<file path="config.mk">
export PLATFORM = ihp-sg13g2
export DESIGN_NAME = uart_rx_param
export DESIGN_NICKNAME = d
export VERILOG_FILES = /design/src/rtl/uart_pkg.sv /design/src/rtl/uart_sync_2ff.sv /design/src/rtl/uart_rx_param.sv
export SDC_FILE = /design/constraint.sdc
export NUM_CORES = 1
export LEC_CHECK = 0
export ABC_AREA = 1
export CORE_MARGIN = 25
export CORE_UTILIZATION = 56
export DETAILED_ROUTE_END_ITERATION = 7
export DONT_BUFFER_PORTS = 1
export PLACE_DENSITY = 0.75
export SLEW_MARGIN = 15
export SYNTH_ARGS = -nofsm -noshare
export SYNTH_HDL_FRONTEND = slang
export SYNTH_SLANG_ARGS = --single-unit
</file>
<file path="constraint.sdc">
create_clock -name clk -period 2.97 [get_ports clk]
set_input_delay 0.297 -clock clk [delete_from_list [all_inputs] [get_ports clk]]
set_output_delay 0.297 -clock clk [all_outputs]
set_load 0.03 [all_outputs]
</file>
<file path="src/rtl/uart_pkg.sv">
// Shared definitions for the parametrised UART receiver: parity modes,
// FSM state encoding and small bit-level helper functions.
package uart_pkg;

  // Parity modes
  localparam logic [1:0] PARITY_NONE = 2'd0;
  localparam logic [1:0] PARITY_ODD  = 2'd1;
  localparam logic [1:0] PARITY_EVEN = 2'd2;

  // Receiver FSM state encoding
  localparam logic [2:0] IDLE      = 3'd0;
  localparam logic [2:0] START     = 3'd1;
  localparam logic [2:0] DATA      = 3'd2;
  localparam logic [2:0] PARITY    = 3'd3;
  localparam logic [2:0] STOP      = 3'd4;
  localparam logic [2:0] WAIT_HIGH = 3'd5;

  // Parity bit a transmitter sends for 'data' (up to 9 bits, zero-extended).
  function automatic logic parity_calc(input logic [8:0] data, input logic [1:0] mode);
    logic p;
    case (mode)
      PARITY_ODD:  p = ~(^data);
      PARITY_EVEN: p = ^data;
      default:     p = 1'b0;
    endcase
    return p;
  endfunction

  // 2-of-3 majority vote.
  function automatic logic maj3(input logic a, input logic b, input logic c);
    return (a & b) | (a & c) | (b & c);
  endfunction

endpackage

</file>
<file path="src/rtl/uart_sync_2ff.sv">
// Generic two-flop synchroniser for a single asynchronous input bit.
// RST_VAL sets the value both flops take in reset (1 for an idle UART line).
module uart_sync_2ff #(
  parameter logic RST_VAL = 1'b1
) (
  input  logic clk,
  input  logic rst,
  input  logic d,
  output logic q
);

  logic meta_r;

  // Two-stage capture of the asynchronous input into the clk domain
  always_ff @(posedge clk or posedge rst) begin
    if (rst) begin
      meta_r <= RST_VAL;
      q      <= RST_VAL;
    end else begin
      meta_r <= d;
      q      <= meta_r;
    end
  end

endmodule

</file>
<file path="src/rtl/uart_rx_param.sv">
// Parametrised UART receiver (DATA_BITS 5..9, none/odd/even parity, 1 or 2
// stop bits) with a single-entry valid/ready holding register.
// Optional feature macro: UART_RX_MAJORITY_EN -- three samples per bit
// (mid-1, mid, mid+1) with a 2-of-3 vote, decision taken at mid+1.
module uart_rx_param
  import uart_pkg::*;
#(
  parameter int CLKS_PER_BIT = 434,
  parameter int DATA_BITS    = 8,
  parameter int PARITY_MODE  = 0,
  parameter int STOP_BITS    = 1
) (
  input  logic                 clk,
  input  logic                 rst,
  input  logic                 uart_rx_pin,
  output logic [DATA_BITS-1:0] rx_data,
  output logic                 rx_valid,
  input  logic                 rx_ready,
  output logic                 parity_err,
  output logic                 frame_err,
  output logic                 overrun,
  output logic                 busy
);

  localparam int CNT_W = $clog2(CLKS_PER_BIT);
  localparam int BIT_W = $clog2(DATA_BITS + 1);
  localparam logic [CNT_W-1:0] CNT_MAX   = CNT_W'(CLKS_PER_BIT - 1);
`ifdef UART_RX_MAJORITY_EN
  // Vote completes one cycle after the nominal mid point.
  localparam logic [CNT_W-1:0] START_PT  = CNT_W'(CLKS_PER_BIT / 2);
`else
  localparam logic [CNT_W-1:0] START_PT  = CNT_W'(CLKS_PER_BIT / 2 - 1);
`endif
  localparam logic [BIT_W-1:0] DATA_LAST = BIT_W'(DATA_BITS - 1);
  localparam logic [BIT_W-1:0] STOP_LAST = BIT_W'(STOP_BITS - 1);
  localparam logic [1:0]       PMODE     = 2'(PARITY_MODE);

  logic                 sync_s;
  logic                 prev_r;
  logic                 fall_s;
  logic                 bit_s;
  logic                 wrap_s;
  logic [2:0]           state_r;
  logic [2:0]           state_nx_s;
  logic [CNT_W-1:0]     clk_cnt_r;
  logic [BIT_W-1:0]     bit_cnt_r;
  logic [DATA_BITS-1:0] shift_r;
  logic                 perr_r;
  logic                 fe_cand_r;
  logic                 done_s;
  logic                 fe_final_s;
  logic                 hold_full_s;

  uart_sync_2ff #(.RST_VAL(1'b1)) u_sync (
    .clk (clk),
    .rst (rst),
    .d   (uart_rx_pin),
    .q   (sync_s)
  );

  // Edge register: previous synchronised line value for falling-edge detect
  always_ff @(posedge clk or posedge rst) begin
    if (rst) begin
      prev_r <= 1'b1;
    end else begin
      prev_r <= sync_s;
    end
  end

  assign fall_s = ~sync_s & prev_r;

`ifdef UART_RX_MAJORITY_EN
  logic [1:0] hist_r;

  // Two-deep history of the synced line: hist_r[1] = mid-1, hist_r[0] = mid
  always_ff @(posedge clk or posedge rst) begin
    if (rst) begin
      hist_r <= 2'b11;
    end else begin
      hist_r <= {hist_r[0], sync_s};
    end
  end

  assign bit_s = maj3(hist_r[1], hist_r[0], sync_s);
`else
  assign bit_s = sync_s;
`endif

  assign wrap_s      = (clk_cnt_r == CNT_MAX);
  assign hold_full_s = rx_valid & ~rx_ready;

  // Next-state decode and frame-completion detect
  always_comb begin
    state_nx_s = state_r;
    done_s     = 1'b0;
    fe_final_s = fe_cand_r | ~bit_s;
    case (state_r)
      IDLE: begin
        if (fall_s) state_nx_s = START;
        else        state_nx_s = IDLE;
      end
      START: begin
        if (clk_cnt_r == START_PT) state_nx_s = bit_s ? IDLE : DATA;
        else                       state_nx_s = START;
      end
      DATA: begin
        if (wrap_s && (bit_cnt_r == DATA_LAST)) state_nx_s = (PARITY_MODE != 0) ? PARITY : STOP;
        else                                    state_nx_s = DATA;
      end
      PARITY: begin
        if (wrap_s) state_nx_s = STOP;
        else        state_nx_s = PARITY;
      end
      STOP: begin
        if (wrap_s && (bit_cnt_r == STOP_LAST)) begin
          done_s     = 1'b1;
          state_nx_s = fe_final_s ? WAIT_HIGH : IDLE;
        end else begin
          state_nx_s = STOP;
        end
      end
      WAIT_HIGH: begin
        if (sync_s) state_nx_s = IDLE;
        else        state_nx_s = WAIT_HIGH;
      end
      default: state_nx_s = IDLE;
    endcase
  end

  // FSM state, bit timing counters, shift register and error candidates
  always_ff @(posedge clk or posedge rst) begin
    if (rst) begin
      state_r   <= IDLE;
      clk_cnt_r <= '0;
      bit_cnt_r <= '0;
      shift_r   <= '0;
      perr_r    <= 1'b0;
      fe_cand_r <= 1'b0;
    end else begin
      state_r <= state_nx_s;
      case (state_r)
        IDLE: begin
          clk_cnt_r <= '0;
          bit_cnt_r <= '0;
          perr_r    <= 1'b0;
          fe_cand_r <= 1'b0;
        end
        START: begin
          clk_cnt_r <= (clk_cnt_r == START_PT) ? '0 : clk_cnt_r + CNT_W'(1);
        end
        DATA: begin
          clk_cnt_r <= wrap_s ? '0 : clk_cnt_r + CNT_W'(1);
          if (wrap_s) begin
            shift_r   <= {bit_s, shift_r[DATA_BITS-1:1]};
            bit_cnt_r <= (bit_cnt_r == DATA_LAST) ? '0 : bit_cnt_r + BIT_W'(1);
          end
        end
        PARITY: begin
          clk_cnt_r <= wrap_s ? '0 : clk_cnt_r + CNT_W'(1);
          if (wrap_s) perr_r <= (bit_s != parity_calc(9'(shift_r), PMODE));
        end
        STOP: begin
          clk_cnt_r <= wrap_s ? '0 : clk_cnt_r + CNT_W'(1);
          if (wrap_s) begin
            fe_cand_r <= fe_final_s;
            bit_cnt_r <= bit_cnt_r + BIT_W'(1);
          end
        end
        default: begin
          clk_cnt_r <= '0;
          bit_cnt_r <= '0;
        end
      endcase
    end
  end

  // Holding register, valid/ready handshake, overrun pulse and busy flag
  always_ff @(posedge clk or posedge rst) begin
    if (rst) begin
      rx_data    <= '0;
      rx_valid   <= 1'b0;
      parity_err <= 1'b0;
      frame_err  <= 1'b0;
      overrun    <= 1'b0;
      busy       <= 1'b0;
    end else begin
      overrun <= done_s & hold_full_s;
      busy    <= (state_nx_s != IDLE);
      if (done_s && !hold_full_s) begin
        rx_data    <= shift_r;
        parity_err <= perr_r;
        frame_err  <= fe_final_s;
        rx_valid   <= 1'b1;
      end else if (rx_valid && rx_ready) begin
        rx_valid   <= 1'b0;
      end else begin
        rx_valid   <= rx_valid;
      end
    end
  end

endmodule
</file>
==> run_results.csv, run 1 <==
group,metric,value,unit
outcome,status,"finished, final reports clean",
detailed_routing,ant_nets,0,
clock_network,cts_buffer_depth,2,
clock_network,clkSlewWorstSetupHoldPaths,50,ps
timing,tightest_slew,358,ps
pwr,p_per_area,304,nW/um2
critical_path,rrSetupSlack,1380,ps
cells_and_area,diodes,0,
yosys,synth_seq_cells,42,
timing,period_share,53.6,%
cells_and_area,nNetsFinal,243,
timing,slew_violations,0,
timing,finalHoldViolations,0,
floorplanning,die_x,131,um
pwr,p_leak,176,nW
clock_network,clockRootBuffer,"buf_4",
critical_path,slowest_stage,"nand3_1",
detailed_routing,drc_errors,0,
detailed_routing,drt-pass1-iter-count,4,
cells_and_area,layout_commonest_cell,"dfrbpq_1",
cells_and_area,layout-drive-gt1-share,13.6,%
yosys,netlist_instances,223,
yosys,synthTopCellsByArea,"dfrbpq_1 56%, nor2_1 6.3%, inv_1 5.0%, nand2_1 4.9%, a21oi_2 3.6%",
hold_path,hold_path.class,"input pin to flip-flop",
hold_path,whs_endpoint,"u_sync.meta_r",
yosys,synth_cell_type_count,25,
cells_and_area,fill_cells,338,
detailed_routing,finalWirelength,4990,um
clock_network,clock_sinks,42,
detailed_routing,wl_per_cell,20.5,um
floorplanning,io_pins,17,
cells_and_area,regArea,2060,um2
clock_network,cts_setup_buffers,0,
yosys,yosys_warnings,1,
cells_and_area,multi_input_area,1320,um2
yosys,synth_area,3680,um2
yosys,synth_area_per_cell,16.5,um2
timing,rsz0062_at_grt,"no",
clock_network,htree_levels,3,
cells_and_area,final_cell_area,3820,um2
critical_path,critPathLaunchType,"flip-flop",
grt,antenna_found_initial,0,
pwr,vdd_ir_drop_max,2.05,mV
grt,overflow,0,
critical_path,cp.buffers_inverters,1,
grt,grt_usage,4.34,%
placement,port_buffers,0,
floorplanning,start_util,57.8,%
timing,max_freq,628,MHz
detailed_routing,drtIter0Drc,36,
clock_network,ctsResizeCount,0,
timing,setup_viol,0,
timing,tns,0,ps
yosys,seq_area_frac_synth,55.9,%
job,cap_violations,0,
placement,place_area,3650,um2
critical_path,reg2reg_from,"clk_cnt_r[0]",
clock_network,cts-hold-fix-buffers,0,
cells_and_area,final_util,60.0,%
critical_path,slowest_delay,330,ps
floorplanning,die_h,131,um
floorplanning,dieArea,17200,um2
grt,grt_max_degree,9,
critical_path,rr_worst_depth,8,
timing,relSlewSlack,85.7,%
cells_and_area,final_cell_mix,"42 x dfrbpq_1, 40 x inv_1, 32 x nor2_1, 25 x nand2_1, 11 x o21ai_1",
floorplanning,taps,0,
critical_path,crit_path_cell_trace,"nand2_2 > nor2_2 > nand3_1 > nor2_2 > nand3_1 > buf_1 > nor2_1 > a21oi_2",
critical_path,critPathTopFamily,"simple AND/OR/NAND/NOR gates",
yosys,synth_nets,227,
timing,drv_fanout,0,
hold_path,min-delay-start,"uart_rx_pin",
timing,fin_crit,1590,ps
detailed_routing,via_per_inst,5.76,
critical_path,worstSetupPathType,"flip-flop to flip-flop",
floorplanning,rows,21,
yosys,synth_top_area_share,55.9,%
clock_network,cts_tree,"done",
placement,dp_hpwl,3820,um
detailed_routing,via_count,1400,
clock_network,cts_made_buffers,9,
yosys,synth_top_area_cell,"dfrbpq_1",
grt,grt_pass1_vias,1468,
critical_path,end_kind,"flip-flop",
critical_path,crit_fanout,8,
critical_path,r2r_end,"rx_data[2]",
clock_network,clk_latency,230,ps
placement,gp_congestion,0.459,
critical_path,worstPathArrival,1700,ps
cells_and_area,area_delta_synth_final,3.80,%
floorplanning,coreArea,6360,um2
grt,grt_pass1_wl,8400,um
hold_path,hold_depth,1,
critical_path,required,3080,ps
timing,skew,7.39,ps
-- how the worst max path moves through the flow --
stage / startpoint / end / slack [ps] / depth (start not counted)
floorplan: rst / bit_cnt_r[0] / 1730 / 1
global placement: clk_cnt_r[0] / rx_data[2] / 1430 / 8
detailed placement: clk_cnt_r[0] / rx_data[2] / 1370 / 8
CTS: clk_cnt_r[0] / rx_data[0] / 1350 / 8
global route: clk_cnt_r[0] / rx_data[0] / 1160 / 8
finish: clk_cnt_r[0] / rx_data[2] / 1380 / 8
-- routing by layer --
| layer | up-vias | routed length, um | global-route usage (%) |
|---|---|---|---|
| Metal2 | 619 | 2480 | 10.3 |
| Metal4 | 2 | 46 | 0 |
| Metal5 | - | 15 | 0 |
| Metal3 | 9 | 2440 | 7.32 |
| Metal1 | 770 | - | - |
-- logic make-up (layout without fill, tap and decap cells) --
family,count (synthesis),in the layout,share of synthesized area [%]
buffers and inverters,41,61,8.24
xor gates and xnor gates,1,1,0.395
DFF,42,42,55.9
and+or+nand+nor,105,105,24.0
AOI/OAI and AO/OA,27,27,7.99
muxes,7,7,3.45
-- cell usage after synthesis --
library cell,n
nand2b_1,6
inv_2,1
nor2_2,4
nor2b_1,5
a21oi_2,9
nand2_2,6
nand2_1,25
inv_4,2
xnor2_1,1
and3_1,1
buf_16,1
nor2_1,32
nand3_1,10
o21ai_1,11
mux2_1,7
or2_2,1
nor3_1,9
nor4_1,1
a21oi_1,7
dfrbpq_1,42
nand3b_1,1
buf_4,3
inv_1,34
and2_1,3
nor2b_2,1
-- sequential cells by signal, indices dropped and copies added (netlist names), 3 cells and up --
| name | count |
|---|---|
| rx_data | 8 |
| shift_r | 8 |
| bit_cnt_r | 4 |
| clk_cnt_r | 9 |
| state_r | 3 |
-- power by group --
group | internal, W | total (W) | switching (W)
clock | 0.000117 | 0.000251 | 0.000133
combinational | 0.0000372 | 0.0000880 | 0.0000508
sequential | 0.000794 | 0.000820 | 0.0000261
total | 0.000949 | 0.00116 | 0.000210
-- through the flow --
step | total power [W] | worst slack [ps] | hold WS (ps) | std cells
3_5_place_dp | 0.000918 | 1370 | 194 | 228
5_1_grt | 0.00121 | 1160 | 86.3 | 243
3_3_place_gp | 0.000916 | 1430 | 188 | 228
2_1_floorplan | 0.000894 | 1730 | 184 | 223
6_report | 0.00116 | 1380 | 115 | 243
4_1_cts | 0.00117 | 1350 | 106 | 243
-- cell type report --
type | count | share of cell area [%]
Clock inverter | 6 | 0.856
Sequential cell | 42 | 53.9
Timing Repair Buffer | 9 | 1.71
Multi-Input combinational cell | 140 | 34.5
Inverter | 37 | 5.61
Clock buffer | 9 | 3.42
Power figures use the tool's default switching activity.
==> run 2: changes to the inputs <==
--- a/config.mk
+++ b/config.mk
@@ -7,10 +7,10 @@
 export LEC_CHECK = 0
 export ABC_AREA = 1
 export CORE_MARGIN = 25
-export CORE_UTILIZATION = 56
+export CORE_UTILIZATION = 55
 export DETAILED_ROUTE_END_ITERATION = 7
 export DONT_BUFFER_PORTS = 1
-export PLACE_DENSITY = 0.75
+export PLACE_DENSITY = 0.77
 export SLEW_MARGIN = 15
 export SYNTH_ARGS = -nofsm -noshare
 export SYNTH_HDL_FRONTEND = slang
==> constraint.sdc (replaced) <==
create_clock -name clk -period 1.4 [get_ports clk]
set_input_delay 0.14 -clock clk [delete_from_list [all_inputs] [get_ports clk]]
set_output_delay 0.14 -clock clk [all_outputs]
set_load 0.03 [all_outputs]
==> run 2 against run 1 <==
Net effect:
- power grew 110%
- register-to-register slack lost 1200 ps
- via count grew 3.3%
- largest power group unchanged
- clock skew is essentially flat
- maximum frequency grew 31%
- routed wire length grew 6.8%
- die area grew 1.1%
==> run_results.csv, run 2 (synthesis results as in run 1) <==
group,metric,value,unit
cells_and_area,final_cell_mix,"42 x dfrbpq_1, 40 x inv_1, 32 x nor2_1, 25 x nand2_1, 13 x buf_1",
timing,max_freq,823,MHz
cells_and_area,final_cell_area,3920,um2
pwr,p_per_area,624,nW/um2
grt,grt_pass1_wl,8730,um
timing,skew,7.70,ps
detailed_routing,finalWirelength,5320,um
cells_and_area,regArea,2060,um2
critical_path,crit_start,"clk_cnt_r[0]",
clock_network,clkSlewWorstSetupHoldPaths,50,ps
timing,tightest_slew,227,ps
critical_path,critPathLaunchType,"flip-flop",
floorplanning,dieArea,17400,um2
floorplanning,io_pins,17,
cells_and_area,diodes,0,
floorplanning,die_x,132,um
grt,grt_pass1_vias,1451,
detailed_routing,drt-pass1-iter-count,4,
detailed_routing,wl_metal2,2840,um
pwr,p_leak,177,nW
critical_path,end_kind,"flip-flop",
critical_path,worstPathArrival,1320,ps
timing,setup_viol,0,
clock_network,clk_latency,230,ps
floorplanning,start_util,57.1,%
timing,rsz0062_at_grt,"no",
critical_path,r2r_end,"shift_r[7]",
hold_path,hold_path.class,"input pin to flip-flop",
critical_path,slowest_stage,"dfrbpq_1",
placement,port_buffers,0,
pwr,fin_total_pwr,0.00245,W
floorplanning,rows,21,
detailed_routing,wl_metal4,92,um
detailed_routing,ant_nets,0,
pwr,vdd_ir_drop_max,3.91,mV
placement,place_area,3720,um2
detailed_routing,route.metal3.wl,2390,um
cells_and_area,multi_input_area,1320,um2
timing,period_share,86.8,%
cells_and_area,fill_cells,336,
cells_and_area,nNetsFinal,253,
detailed_routing,via_per_inst,5.72,
timing,slew_violations,0,
cells_and_area,layout_commonest_cell,"dfrbpq_1",
cells_and_area,largest_reg_flops,9,
cells_and_area,reg_top3,"clk_cnt_r (9), rx_data (8), shift_r (8)",
critical_path,endpoint,"shift_r[7]",
clock_network,htree_levels,3,
floorplanning,taps,0,
cells_and_area,layout-drive-gt1-share,15.0,%
outcome,status,"finished, final reports clean",
placement,dp_hpwl,4020,um
critical_path,slowest_delay,220,ps
timing,finalHoldViolations,0,
grt,grt_usage,4.54,%
clock_network,clock_sinks,42,
hold_path,hold_depth,2,
timing,tns,0,ps
timing,relSlewSlack,90.9,%
floorplanning,coreArea,6440,um2
clock_network,cts_buffer_depth,2,
job,cap_violations,0,
clock_network,cts_tree,"done",
critical_path,required,1510,ps
critical_path,rrSetupSlack,180,ps
cells_and_area,top_register,"clk_cnt_r",
detailed_routing,via_count,1446,
clock_network,clockRootBuffer,"buf_4",
critical_path,worstSetupPathType,"flip-flop to flip-flop",
grt,antenna_found_initial,0,
cells_and_area,area_delta_synth_final,6.56,%
critical_path,rr_worst_depth,9,
timing,drv_fanout,0,
detailed_routing,wl_per_cell,21.0,um
critical_path,crit_path_cell_trace,"nand2_2 > nor2_2 > nand3_1 > buf_1 > nor2_1 > buf_2 > buf_1 > nor2_1 > a21oi_1",
clock_network,cts_made_buffers,9,
floorplanning,die_h,132,um
detailed_routing,drtIter0Drc,81,
critical_path,reg2reg_from,"clk_cnt_r[0]",
placement,gp_congestion,0.476,
grt,overflow,0,
grt,grt_max_degree,9,
detailed_routing,drc_errors,0,
timing,fin_crit,1220,ps
critical_path,crit_fanout,8,
run 2: cell count changes in the layout (fill, tap and decap cells not counted):
cell,previous run,this run
buf_4,9,11
buf_2,0,3
buf_1,9,13
dlygate4sd3_1,0,1
run 2: timing repair:
item / CTS / global route
setup buffers: 0 / 2
hold endpoints to repair: 1 / 0
resized for setup: 0 / 0
setup endpoints to repair: 0 / 1
hold buffers: 1 / 0
run 2: routing by layer:
layer	share of wire, %	up-vias	track usage [%]
Metal1	-	792	-
Metal4	1.7	0	0
Metal5	0	-	0
Metal2	53	632	11.6
Metal3	45	22	7.06
run 2: area by class of cell:
class	instances	area share [%]
Clock buffer	9	3.33
Clock inverter	6	0.833
Inverter	37	5.46
Sequential cell	42	52.5
Timing Repair Buffer	19	4.26
Multi-Input combinational cell	140	33.6
run 2: report_power, final:
| part | total [W] | switching [W] | internal, W |
|---|---|---|---|
| clock network | 0.000516 | 0.000267 | 0.000249 |
| logic | 0.000188 | 0.000107 | 0.0000815 |
| registers | 0.00174 | 0.0000570 | 0.00169 |
run 2: worst max-delay path: cells and delay by family (launching register included):
kind / cells / cell delay, ps
AND/OR/NAND/NOR: 5 / 420
flip-flops: 1 / 220
AO/OA/AOI/OAI: 1 / 60
buffers and inverters: 3 / 400
run 2: metrics by stage:
stage | setup WS, ps | hold WS [ps] | util, % | std cells
after detailed placement | 145 | 188 | 57.7 | 235
after floorplan | 320 | 184 | - | 223
final | 185 | 108 | 60.9 | 253
after CTS | 113 | 99.0 | 60.5 | 251
after global placement | 217 | 186 | 57.7 | 235
after global routing | 87.9 | 95.8 | 60.9 | 253
run 2: worst min path at each step:
stage	slack, ps	startpoint	to
global route	100	rx_ready	frame_err
finish	110	rx_ready	frame_err
detailed placement	190	u_sync.meta_r	u_sync.q
global placement	190	u_sync.meta_r	u_sync.q
CTS	100	rx_ready	overrun
floorplan	180	u_sync.meta_r	u_sync.q
